--- config.mk ---
export PLATFORM = asap7
export DESIGN_NAME = glbl_start_ctrl
export DESIGN_NICKNAME = d
export VERILOG_FILES = /design/src/rtl/glbl_pkg.sv /design/src/rtl/glbl_edge_det.sv /design/src/rtl/glbl_start_ctrl.sv
export SDC_FILE = /design/constraint.sdc
export NUM_CORES = 1
export LEC_CHECK = 0
export ABC_CLOCK_PERIOD_IN_PS = 310
export BUFFER_PORTS_ARGS = -buffer_cell BUFx2_ASAP7_75t_R
export CAP_MARGIN = 5
export CORE_ASPECT_RATIO = 1.4
export CORE_MARGIN = 1.5
export CORE_UTILIZATION = 48
export CORNER = TC
export DETAILED_ROUTE_END_ITERATION = 12
export PLACE_DENSITY = 0.78
export SYNTH_ARGS = -nofsm -noshare
export SYNTH_HDL_FRONTEND = slang
export SYNTH_SLANG_ARGS = --single-unit
export TNS_END_PERCENT = 20
--- constraint.sdc ---
# times in ps, capacitances in fF
create_clock -name clk_i -period 310 [get_ports clk_i]
set_clock_uncertainty 15 [all_clocks]
set_input_delay 15.5 -clock clk_i [delete_from_list [all_inputs] [get_ports clk_i]]
set_output_delay 15.5 -clock clk_i [all_outputs]
set_load 1 [all_outputs]
--- src/rtl/glbl_pkg.sv ---
// Shared types and defaults for the host-side start/done control path.
// Also reused by glbl_ctrl-side benches.
package glbl_pkg;

  typedef enum logic [1:0] {
    ST_IDLE  = 2'd0,
    ST_START = 2'd1,
    ST_RUN   = 2'd2,
    ST_DONE  = 2'd3
  } glbl_state_e;

  localparam int CNT_W_DEF   = 8;
  localparam int TO_W_DEF    = 20;
  localparam int TIMEOUT_DEF = 1000000;

endpackage

--- src/rtl/glbl_edge_det.sv ---
// Registered rising-edge detector; a held-high level yields one event.
module glbl_edge_det (
  input  logic clk_i,
  input  logic rst_i,
  input  logic d_i,
  output logic rise_o
);

  logic d_q;
  logic d_d;

  always_comb begin
    d_d = d_i;
  end

  always_ff @(posedge clk_i) begin
    if (rst_i) begin
      d_q <= 1'b0;
    end else begin
      d_q <= d_d;
    end
  end

  assign rise_o = d_i & ~d_q;

endmodule

--- src/rtl/glbl_start_ctrl.sv ---
// Host start pulse generation, run tracking, done capture and watchdog.
module glbl_start_ctrl
  import glbl_pkg::*;
#(
  parameter int CNT_W          = CNT_W_DEF,
  parameter int TO_W           = TO_W_DEF,
  parameter int TIMEOUT_CYCLES = TIMEOUT_DEF
) (
  input  logic             clk_i,
  input  logic             rst_i,
  input  logic             start_req_i,
  input  logic             done_intr_i,
  input  logic             irq_ack_i,
  output logic             start_o,
  output logic             busy_o,
  output logic             done_status_o,
  output logic             timeout_o,
  output logic             overrun_o,
  output logic [CNT_W-1:0] done_cnt_o
);

  localparam logic [TO_W-1:0] TO_LAST = TO_W'(TIMEOUT_CYCLES - 1);

  glbl_state_e      state_q, state_d;
  logic [TO_W-1:0]  timer_q, timer_d;
  logic             done_q, done_d;
  logic             to_q, to_d;
  logic             ovr_q, ovr_d;
  logic [CNT_W-1:0] cnt_q, cnt_d;

  logic req_rise;
  logic done_rise;

  glbl_edge_det u_req_edge (
    .clk_i  (clk_i),
    .rst_i  (rst_i),
    .d_i    (start_req_i),
    .rise_o (req_rise)
  );

  glbl_edge_det u_intr_edge (
    .clk_i  (clk_i),
    .rst_i  (rst_i),
    .d_i    (done_intr_i),
    .rise_o (done_rise)
  );

  always_comb begin
    state_d = state_q;
    timer_d = timer_q;
    done_d  = done_q;
    to_d    = to_q;
    ovr_d   = ovr_q;
    cnt_d   = cnt_q;
    unique case (state_q)
      ST_IDLE: begin
        if (req_rise) begin
          state_d = ST_START;
        end
      end
      ST_START: begin
        timer_d = '0;
        state_d = ST_RUN;
        if (req_rise) begin
          ovr_d = 1'b1;
        end
      end
      ST_RUN: begin
        timer_d = timer_q + TO_W'(1);
        if (req_rise) begin
          ovr_d = 1'b1;
        end
        // done outranks a timeout landing on the same cycle
        if (done_rise) begin
          done_d  = 1'b1;
          cnt_d   = cnt_q + CNT_W'(1);
          state_d = ST_DONE;
        end else if (timer_q == TO_LAST) begin
          to_d    = 1'b1;
          state_d = ST_DONE;
        end
      end
      ST_DONE: begin
        // an ack also wipes an overrun raised in this same cycle
        if (irq_ack_i) begin
          done_d  = 1'b0;
          to_d    = 1'b0;
          ovr_d   = 1'b0;
          state_d = ST_IDLE;
        end else if (req_rise) begin
          ovr_d = 1'b1;
        end
      end
      default: begin
        state_d = ST_IDLE;
      end
    endcase
  end

  always_ff @(posedge clk_i) begin
    if (rst_i) begin
      state_q <= ST_IDLE;
      timer_q <= '0;
      done_q  <= 1'b0;
      to_q    <= 1'b0;
      ovr_q   <= 1'b0;
      cnt_q   <= '0;
    end else begin
      state_q <= state_d;
      timer_q <= timer_d;
      done_q  <= done_d;
      to_q    <= to_d;
      ovr_q   <= ovr_d;
      cnt_q   <= cnt_d;
    end
  end

  assign start_o       = (state_q == ST_START);
  assign busy_o        = (state_q == ST_START) | (state_q == ST_RUN);
  assign done_status_o = done_q;
  assign timeout_o     = to_q;
  assign overrun_o     = ovr_q;
  assign done_cnt_o    = cnt_q;

endmodule

==> run metrics, run 1 <==
count of warnings emitted by yosys 1; CTS Root Cell BUFx2; worst vdd ir 1.75 mV; final worst path period need 298 ps; post-layout util 58.3%; Layout Area Growth over Synthesis 17.9%; clk buf depth 2; status completed; commonest non-fill, non-tap cell in the layout DFFHQNx1; Setup violations, final 0; Slew @ Worst Pin 130 ps; Final period util a little over nine tenths; die area 111 sq um; Post-CTS Repair Setup Buffers 0; DR vias 1910; #FFs+latches synth 35; Final Hold Viols 0; maximum clock rate roughly 3400 MHz; final WL between 400 and 500 microns; diode count 0; number of global-route vias before repair 1905; pwr/cell area 8530 mW/mm^2; starting DRC count in detailed routing 44; syn avg cell area 0.125 sq um; worst hold slack 3.10 ps; CORE AREA roughly 55 sq um; Net Count, Synth 220; Die X between 9 and 10 microns; Post-Syn Instances 215; Final WS setup 12.1 ps; Worst-Skew Late Latency 52 ps; Max transition margin about three fifths; GRT overflow 0; Worst Setup Start Kind flip-flop; flop2flop setup slack 12 ps; Worst Hold Class in -> reg; # clock sinks 35; first-pass GRT wire length 826 microns; GP Congestion 0.508; Starting Density 49.4%; drt wl/cell 1.49 microns; area leader, netlist DFFHQNx1; Rows 32; Yosys cell types 28; H-Tree Depth 2; post-synthesis sequential area ratio ~38%; max-cap violations 0; # nets final 257; placed wire-length estimate between 300 and 400 microns; dominant cells by area after synthesis DFFHQNx1 38%, AOI21x1 5.2%, NOR2x1 5.2%; CTS tree done; antenna viol nets, final 0; largest net degree at the start of global routing 19; Inserted Clock Buffers 5; Max Slew Vio Count 0; CP endpoint kind flip-flop; CP Class reg -> reg; RSZ-0062 raised after global routing false; peak fanout along the critical path 6; layout cell share with drive strength beyond 1 33.2%; Setup WS pre-CTS 17.0 ps; CP required between 300 and 400 ps; Pre-antenna DRT Iters 3; DR DRC count 0; All-Layer GR Usage 5.61%; setup_tns 0 ps; critical path arrival 320 ps; commonest cells after routing, fill and taps aside 35 x DFFHQNx1, 33 x BUFx2, 26 x INVx1, 16 x NOR2x1; top cell type's share of synthesized area 37.8%; Pleak 29.1 nW; Fillers 310; Die Span Y 11.9 microns; # IOs 18; vias per std cell 6.03; port buffer count 17; Synth Cell Area 27.0 sq um; CTS clk-pin slew, worst paths 31 ps
## critical path, cell delays in order, from the launching register on
cell and delay [ps]:
DFFHQNx1 75, OR3x2 46, OR4x1 57, OR2x6 37, OR4x1 40, AOI21x1 13
## flip-flops by register name (all words and copies together), names as in the netlist
name	count
state_q	2
u_req_edge.d_q	1
done_cnt_o	8
done_status_o	1
timer_q	20
u_intr_edge.d_q	1
overrun_o	1
timeout_o	1
## through the flow
stage / instances / power [mW] / cell area, sq um
2_1_floorplan: 215 / 0.186 / 27.0
3_3_place_gp: 300 / 0.196 / 30.4
3_5_place_dp: 300 / 0.196 / 30.4
4_1_cts: 317 / 0.273 / 31.8
5_1_grt: 317 / 0.280 / 31.8
6_report: 317 / 0.271 / 31.8
## timing repair
action / CTS / global route
setup endpoints to repair: 0 / 0
hold buffers: 9 / 0
gates resized for setup: 0 / 0
endpoints found under the hold margin: 20 / 0
## synthesized netlist by cell type, drive strengths merged
cell,number
BUF,11
OR3,16
AND3,11
AND4,3
OR4,12
DFFHQN,35
AO221,2
OAI21,8
AND5,1
NAND2,15
AO32,1
AO21,4
AND2,11
OA211,2
OA21,10
AOI21,12
NOR3,2
OR2,5
XNOR2,4
NOR2,17
AOI211,3
INV,26
OR5,4
## cell type report
cell class	count	area, sq um	share of cell area [%]
well taps	64	1.87	5.87
flip-flops and latches	35	10.2	32.1
inverters	26	1.14	3.57
clock buffers	8	0.714	2.25
multi-input cells	143	14.7	46.2
repair buffers	41	3.21	10.1
## power by group
group	leakage [nW]	internal (mW)	switching (mW)
clock network	0.784	0.0361	0.0433
registers	7.70	0.139	0.00461
logic	20.6	0.0222	0.0262
total	29.1	0.197	0.0741
## cell families (layout without fill, tap and decap cells)
family / after synthesis / count (layout) / share of synthesized area [%]
AOI/OAI and AO/OA: 42 / 42 / 18.1
xor gates and xnor gates: 4 / 4 / 2.38
buffers and inverters: 37 / 75 / 7.73
DFF: 35 / 35 / 37.8
and+or+nand+nor: 97 / 97 / 34.0
## layer usage
metal  global-route usage [%]  wire length, microns  part of all wire (%)  vias to the layer above
M1                          -                     -                     -                      808
M2                       11.0                   172                    37                     1033
M3                       12.6                   258                    55                       59
M4                       1.80                    28                   5.9                       10
M5                       1.57                    10                   2.1                        0
M6                          0                     0                     0                        0
M7                          0                     0                     0                        -
## worst paths after layout
check              from          end  cells after the start
max          timer_q[0]  timer_q[12]                      5
min               rst_i   timer_q[7]                      3
max reg2reg  timer_q[0]  timer_q[12]                      5
min reg2reg  timer_q[5]   timer_q[5]                      2
Power figures use the tool's default switching activity.
==> inputs of run 2 (changes only) <==
Settings changed: CELL_PAD_IN_SITES_DETAIL_PLACEMENT set to 0, CELL_PAD_IN_SITES_GLOBAL_PLACEMENT set to 1, CORE_UTILIZATION 48 to 42, PLACE_DENSITY 0.78 to 0.84.
==> run 2 against run 1 <==
Net effect: non-clock buffer count rose by 2; power fell by 1.0%; setup slack improved by 11 ps; first-iteration DRC count fell by 27%; sequential share of layout area fell by 0.25 points; global-route usage fell by 0.57 points; wire length rose by 0.42%; critical path type unchanged; critical endpoint is now timer_q[16]; largest power group unchanged.
==> run metrics, run 2 (synthesis gave the netlist of run 1 again) <==
# nets final 259 (+0.78%); CP required 333 ps (about the same); DR vias 1899 (-0.58%); post-CTS resize count 0 (unchanged); worst vdd ir 1.68 mV (-4.0%); Final period util 92.6% (-3.5 points); GP Congestion 0.513 (+0.95%); post-layout util 51.7% (-6.5 points); Die X 9.77 microns (+4.7%); placed wire-length estimate 351 microns (about the same); CTS Root Cell BUFx2; # IOs 18 (unchanged); # clock sinks 35 (unchanged); critical path arrival 310 ps (-11 ps); H-Tree Depth 2 (unchanged); R2R depth 5 (unchanged); Post-CTS Repair Setup Buffers 0 (unchanged); max-cap violations 0 (unchanged); r2r startpoint timer_q[4]; number of global-route vias before repair 1855 (-2.6%); CORE AREA 62.0 sq um (+14%); flop2flop setup slack 23 ps (+11 ps); HP Start rst_i; register name with the most flops timer_q; vias per std cell 5.88 (-2.4%); GRT overflow 0 (unchanged); Setup WS pre-CTS 23.0 ps (+6.08 ps); diode count 0 (unchanged); first-pass GRT wire length 803 microns (-2.8%); peak fanout along the critical path 6 (unchanged); All-Layer GR Usage 5.04% (-0.57 points); Inserted Clock Buffers 5 (unchanged); drt wl/cell 1.46 microns (-1.4%); Final WS setup 23.1 ps (+11.0 ps); clk buf depth 2 (unchanged); Pre-antenna DRT Iters 2 (-1); CTS clk-pin slew, worst paths 33 ps (+2 ps); RSZ-0062 raised after global routing false; Die Span Y 12.5 microns (+5.2%); Final Hold Viols 0 (unchanged); Rows 34 (+6.3%); antenna viol nets, final 0 (unchanged); Setup violations, final 0 (unchanged); Worst Setup Start Kind flip-flop; Layout Area Growth over Synthesis 18.9%; commonest non-fill, non-tap cell in the layout DFFHQNx1; setup_tns 0 ps (unchanged); starting DRC count in detailed routing 32 (-27%); CTS tree done; final WL 473 microns (+0.42%); CP endpoint kind flip-flop; maximum clock rate 3490 MHz (+3.8%); port buffer count 17 (unchanged); Slew @ Worst Pin 131 ps (+0.189 ps); layout cell share with drive strength beyond 1 33.7% (+0.52 points); die area 122 sq um (+10%); final worst path period need 287 ps (-11.0 ps); total power draw 0.269 mW (-1.0%); hold depth 3 (unchanged); largest net degree at the start of global routing 19 (unchanged); Starting Density 43.5% (-5.9 points); commonest cells after routing, fill and taps aside 35 x DFFHQNx1, 32 x BUFx2, 26 x INVx1, 17 x BUFx3, 16 x NOR2x1; reg2reg end timer_q[16]; pwr/cell area 8380 mW/mm^2 (-1.8%); status completed; Worst-Skew Late Latency 52 ps (about the same); hold endpoint timer_q[19]; Worst Hold Class in -> reg; max reg flops 20 (unchanged); Pleak 29.4 nW (+0.85%); Max Slew Vio Count 0 (unchanged); Max transition margin 59.2% (about the same); DR DRC count 0 (unchanged); CP Class reg -> reg
==> run 2: changes by cell type in the layout (fill, tap and decap cells not counted), sizes merged <==
cell	before	now
BUF	49	51
==> run 2: worst max-delay path by stage <==
stage                     slack (ps)          start       endpoint  cells after the start
after floorplan                   12     timer_q[0]    timer_q[12]                      6
after global placement            27  done_cnt_o[1]  done_cnt_o[7]                      5
after detailed placement          23  done_cnt_o[1]  done_cnt_o[7]                      5
after CTS                         24     timer_q[4]    timer_q[16]                      5
after global routing              13     state_q[0]         busy_o                      4
final                             23     timer_q[4]    timer_q[16]                      5
==> run 2: layout make-up <==
| class | count | area, sq um |
|---|---|---|
| Clock buffer | 8 | 0.671 |
| Multi-Input combinational cell | 143 | 14.7 |
| Sequential cell | 35 | 10.2 |
| Timing Repair Buffer | 43 | 3.38 |
| Inverter | 26 | 1.14 |
| Tap cell | 68 | 1.98 |
| Fill cell | 352 | 29.9 |
==> run 2: worst max-delay path, stage by stage, from the launching register on <==
cell,delay (ps)
DFFHQNx1,65
OR3x1,41
OR4x1,60
OR2x6,37
OR4x1,40
AOI21x1,13
==> run 2: stage by stage <==
stage	instance area, sq um	hold WS [ps]	instances
3_5_place_dp	30.7	26.0	306
2_1_floorplan	27.0	7.54	215
5_1_grt	32.1	2.40	323
6_report	32.1	2.63	323
4_1_cts	32.1	2.78	323
3_3_place_gp	30.7	25.7	306
==> run 2: power by group <==
part	internal, mW	total [mW]	switching (mW)
sequential	0.139	0.142	0.00337
combinational	0.0236	0.0512	0.0277
clock	0.0312	0.0751	0.0438
total	0.194	0.269	0.0749
==> run 2: per-layer routing <==
| layer | track usage (%) | vias to the layer above | part of all wire, % | routed length [microns] |
|---|---|---|---|---|
| M3 | 11.4 | 62 | 54 | 255 |
| M1 | - | 812 | - | - |
| M7 | 0 | - | 0 | 0 |
| M5 | 1.63 | 0 | 2.7 | 13 |
| M6 | 0 | 0 | 0 | 0 |
| M2 | 9.59 | 1013 | 39 | 183 |
| M4 | 1.67 | 12 | 4.4 | 21 |
==> run 2: what timing repair did <==
action	4_1_cts	5_1_grt
endpoints found under the hold margin	20	0
hold buffers	9	0
setup endpoints to repair	0	0
==> inputs of run 3 (changes only) <==
Settings changed: SYNTH_HIERARCHICAL set to 1, SYNTH_MINIMUM_KEEP_SIZE set to 0.
==> run 3 against run 2 <==
Net effect: via count up 15%; die area rose by 5.6%; setup slack got worse by 1.2 ps; cell count rose by 4.3%; critical path type unchanged; synthesized cell count grew 9.8%; combinational power fell by 21%; power shrank 2.3%; critical endpoint is now timer_q[10].
==> run metrics, run 3 <==
Setup violations, final 0 (unchanged); maximum clock rate 3470 MHz (-0.42%); vias per std cell 6.49 (+10%); r2r startpoint timer_q[3]; post-layout instance area 33.5 sq um (+4.6%); CTS tree done; largest net degree at the start of global routing 18 (-1); drt wl/cell 1.66 microns (+14%); Rows 35 (+2.9%); Synth Cell Area 29.0 sq um (+7.7%); layout cell share with drive strength beyond 1 34.8% (+1.1 points); Worst Hold Class in -> reg; Max transition margin 63.9% (+4.7 points); Layout Area Growth over Synthesis 15.5%; Die X 10.0 microns (+2.6%); CP endpoint kind flip-flop; register name with the most flops timer_q; port buffer count 17 (unchanged); CORE AREA 65.8 sq um (+6.2%); Worst-Skew Late Latency 52 ps (about the same); GRT overflow 0 (unchanged); RSZ-0062 raised after global routing false; max reg flops 20 (unchanged); Pleak 30.0 nW (+2.1%); first-pass GRT wire length 927 microns (+15%); commonest non-fill, non-tap cell in the layout INVx1; count of warnings emitted by yosys 34 (+33); post-synthesis sequential area ratio 35.1% (-2.7 points); pwr/cell area 7820 mW/mm^2 (-6.6%); commonest cells after routing, fill and taps aside 38 x INVx1, 35 x DFFHQNx1, 31 x BUFx2, 18 x OR3x1, 15 x AND3x1; Net Count, Synth 241 (+9.5%); dominant cells by area after synthesis DFFHQNx1 35%, INVx1 5.7%, OR3x1 5.4%; # nets final 271 (+4.6%); top post-synthesis cells by count 38 x INVx1, 35 x DFFHQNx1, 18 x OR3x1; starting DRC count in detailed routing 46 (+44%); async set-reset flop share out of synthesis 0% (unchanged); # IOs 18 (unchanged); H-Tree Depth 2 (unchanged); antenna viol nets, final 0 (unchanged); DR vias 2188 (+15%); hold endpoint timer_q[1]; critical path arrival 311 ps (about the same); Starting Density 44.1% (+0.59 points); number of global-route vias before repair 2085 (+12%); Inserted Clock Buffers 5 (unchanged); GP Congestion 0.510 (-0.53%); Multi-input gate area 16.1 sq um (+9.6%); flop2flop setup slack 22 ps (about the same); Final period util 92.9% (+0.39 points); peak fanout along the critical path 11 (+5); HP Start rst_i; clk buf depth 2 (unchanged); die area 129 sq um (+5.6%); final WL 561 microns (+19%); Final Hold Viols 0 (unchanged); setup_tns 0 ps (unchanged); hold depth 4 (+1); diode count 0 (unchanged); status completed; syn avg cell area 0.123 sq um (-1.9%); area leader, netlist DFFHQNx1; #FFs+latches synth 35 (unchanged); Slew @ Worst Pin 116 ps (-15.1 ps); Yosys cell types 34 (+21%); Worst Setup Start Kind flip-flop; CP required 333 ps (about the same); Die Span Y 12.8 microns (+2.9%); placed inst area 32.3 sq um (+5.0%); DR DRC count 0 (unchanged); Pre-antenna DRT Iters 4 (+2); reg2reg end timer_q[10]; CP Class reg -> reg; main flop type after synthesis DFFHQNx1; top cell type's share of synthesized area 35.1% (-2.7 points); max-cap violations 0 (unchanged); # clock sinks 35 (unchanged); CTS Root Cell BUFx2; Post-CTS Repair Setup Buffers 0 (unchanged); worst vdd ir 2.64 mV (+57%); CTS clk-pin slew, worst paths 34 ps (about the same); Fillers 347 (-1.4%); Reg area 10.2 sq um (unchanged); placed wire-length estimate 414 microns (+18%); final worst path period need 288 ps (+1.21 ps); Post-Syn Instances 236 (+9.8%); Max Slew Vio Count 0 (unchanged); R2R depth 4 (-1); most common cell in the netlist INVx1; All-Layer GR Usage 5.44% (+0.40 points)
run 3: routing by layer:
metal / vias up / track usage, % / wire length, microns
M1: 898 / - / -
M7: - / 0 / 0
M4: 12 / 1.85 / 37
M3: 76 / 12.1 / 300
M2: 1202 / 10.7 / 210
M6: 0 / 0 / 0
M5: 0 / 1.54 / 13
run 3: worst max-delay path, cell delays in order, from the launching register on:
cell and delay [ps]:
DFFHQNx1 72, OR3x1 43, OR5x1 81, OR4x1 48, AOI21x1 13
run 3: stage by stage:
stage	cells	setup WS [ps]	util [%]	power, mW	hold WS [ps]
finish	337	21.9	51.0	0.262	4.51
global route	337	14.6	51.0	0.269	4.17
CTS	337	11.1	50.9	0.262	3.47
detailed placement	322	25.5	49.0	0.186	26.6
global placement	322	27.3	49.0	0.186	26.2
floorplan	236	38.2	-	0.178	6.04
run 3: timing repair:
item | in CTS | in global routing
hold endpoints to repair | 10 | 0
hold buffers | 7 | 0
gates resized for setup | 0 | 1
setup endpoints to repair | 0 | 1
run 3: layout make-up:
type | instances | share of cell area [%]
sequential | 35 | 30.4
clock buffer | 8 | 2.13
tap | 70 | 6.08
inverter | 40 | 5.30
timing repair buffer | 35 | 8.08
multi-input combinational | 149 | 48.0
run 3: worst max path at each step:
stage / startpoint / to / slack, ps / cells past startpoint
floorplan: timer_q[2] / timer_q[10] / 38 / 5
global placement: timer_q[3] / timer_q[10] / 27 / 4
detailed placement: timer_q[3] / timer_q[10] / 25 / 4
CTS: state_q[0] / start_o / 11 / 4
global route: state_q[0] / start_o / 15 / 4
finish: timer_q[3] / timer_q[10] / 22 / 4
run 3: power breakdown:
| group | switching [mW] | leakage [nW] | internal (mW) | total (mW) |
|---|---|---|---|---|
| Sequential | 0.00313 | 7.70 | 0.138 | 0.141 |
| Clock | 0.0446 | 0.784 | 0.0362 | 0.0808 |
| Combinational | 0.0214 | 21.5 | 0.0193 | 0.0407 |
| Total | 0.0692 | 30.0 | 0.193 | 0.262 |
run 3: cells by family (layout without fill, tap and decap cells):
| group | after synthesis | count (layout) | share of synthesized area, % |
|---|---|---|---|
| AOI/OAI and AO/OA | 50 | 50 | 19.8 |
| xor gates and xnor gates | 4 | 4 | 2.21 |
| buffers and inverters | 52 | 83 | 9.64 |
| DFF | 35 | 35 | 35.1 |
| and+or+nand+nor | 95 | 95 | 33.2 |
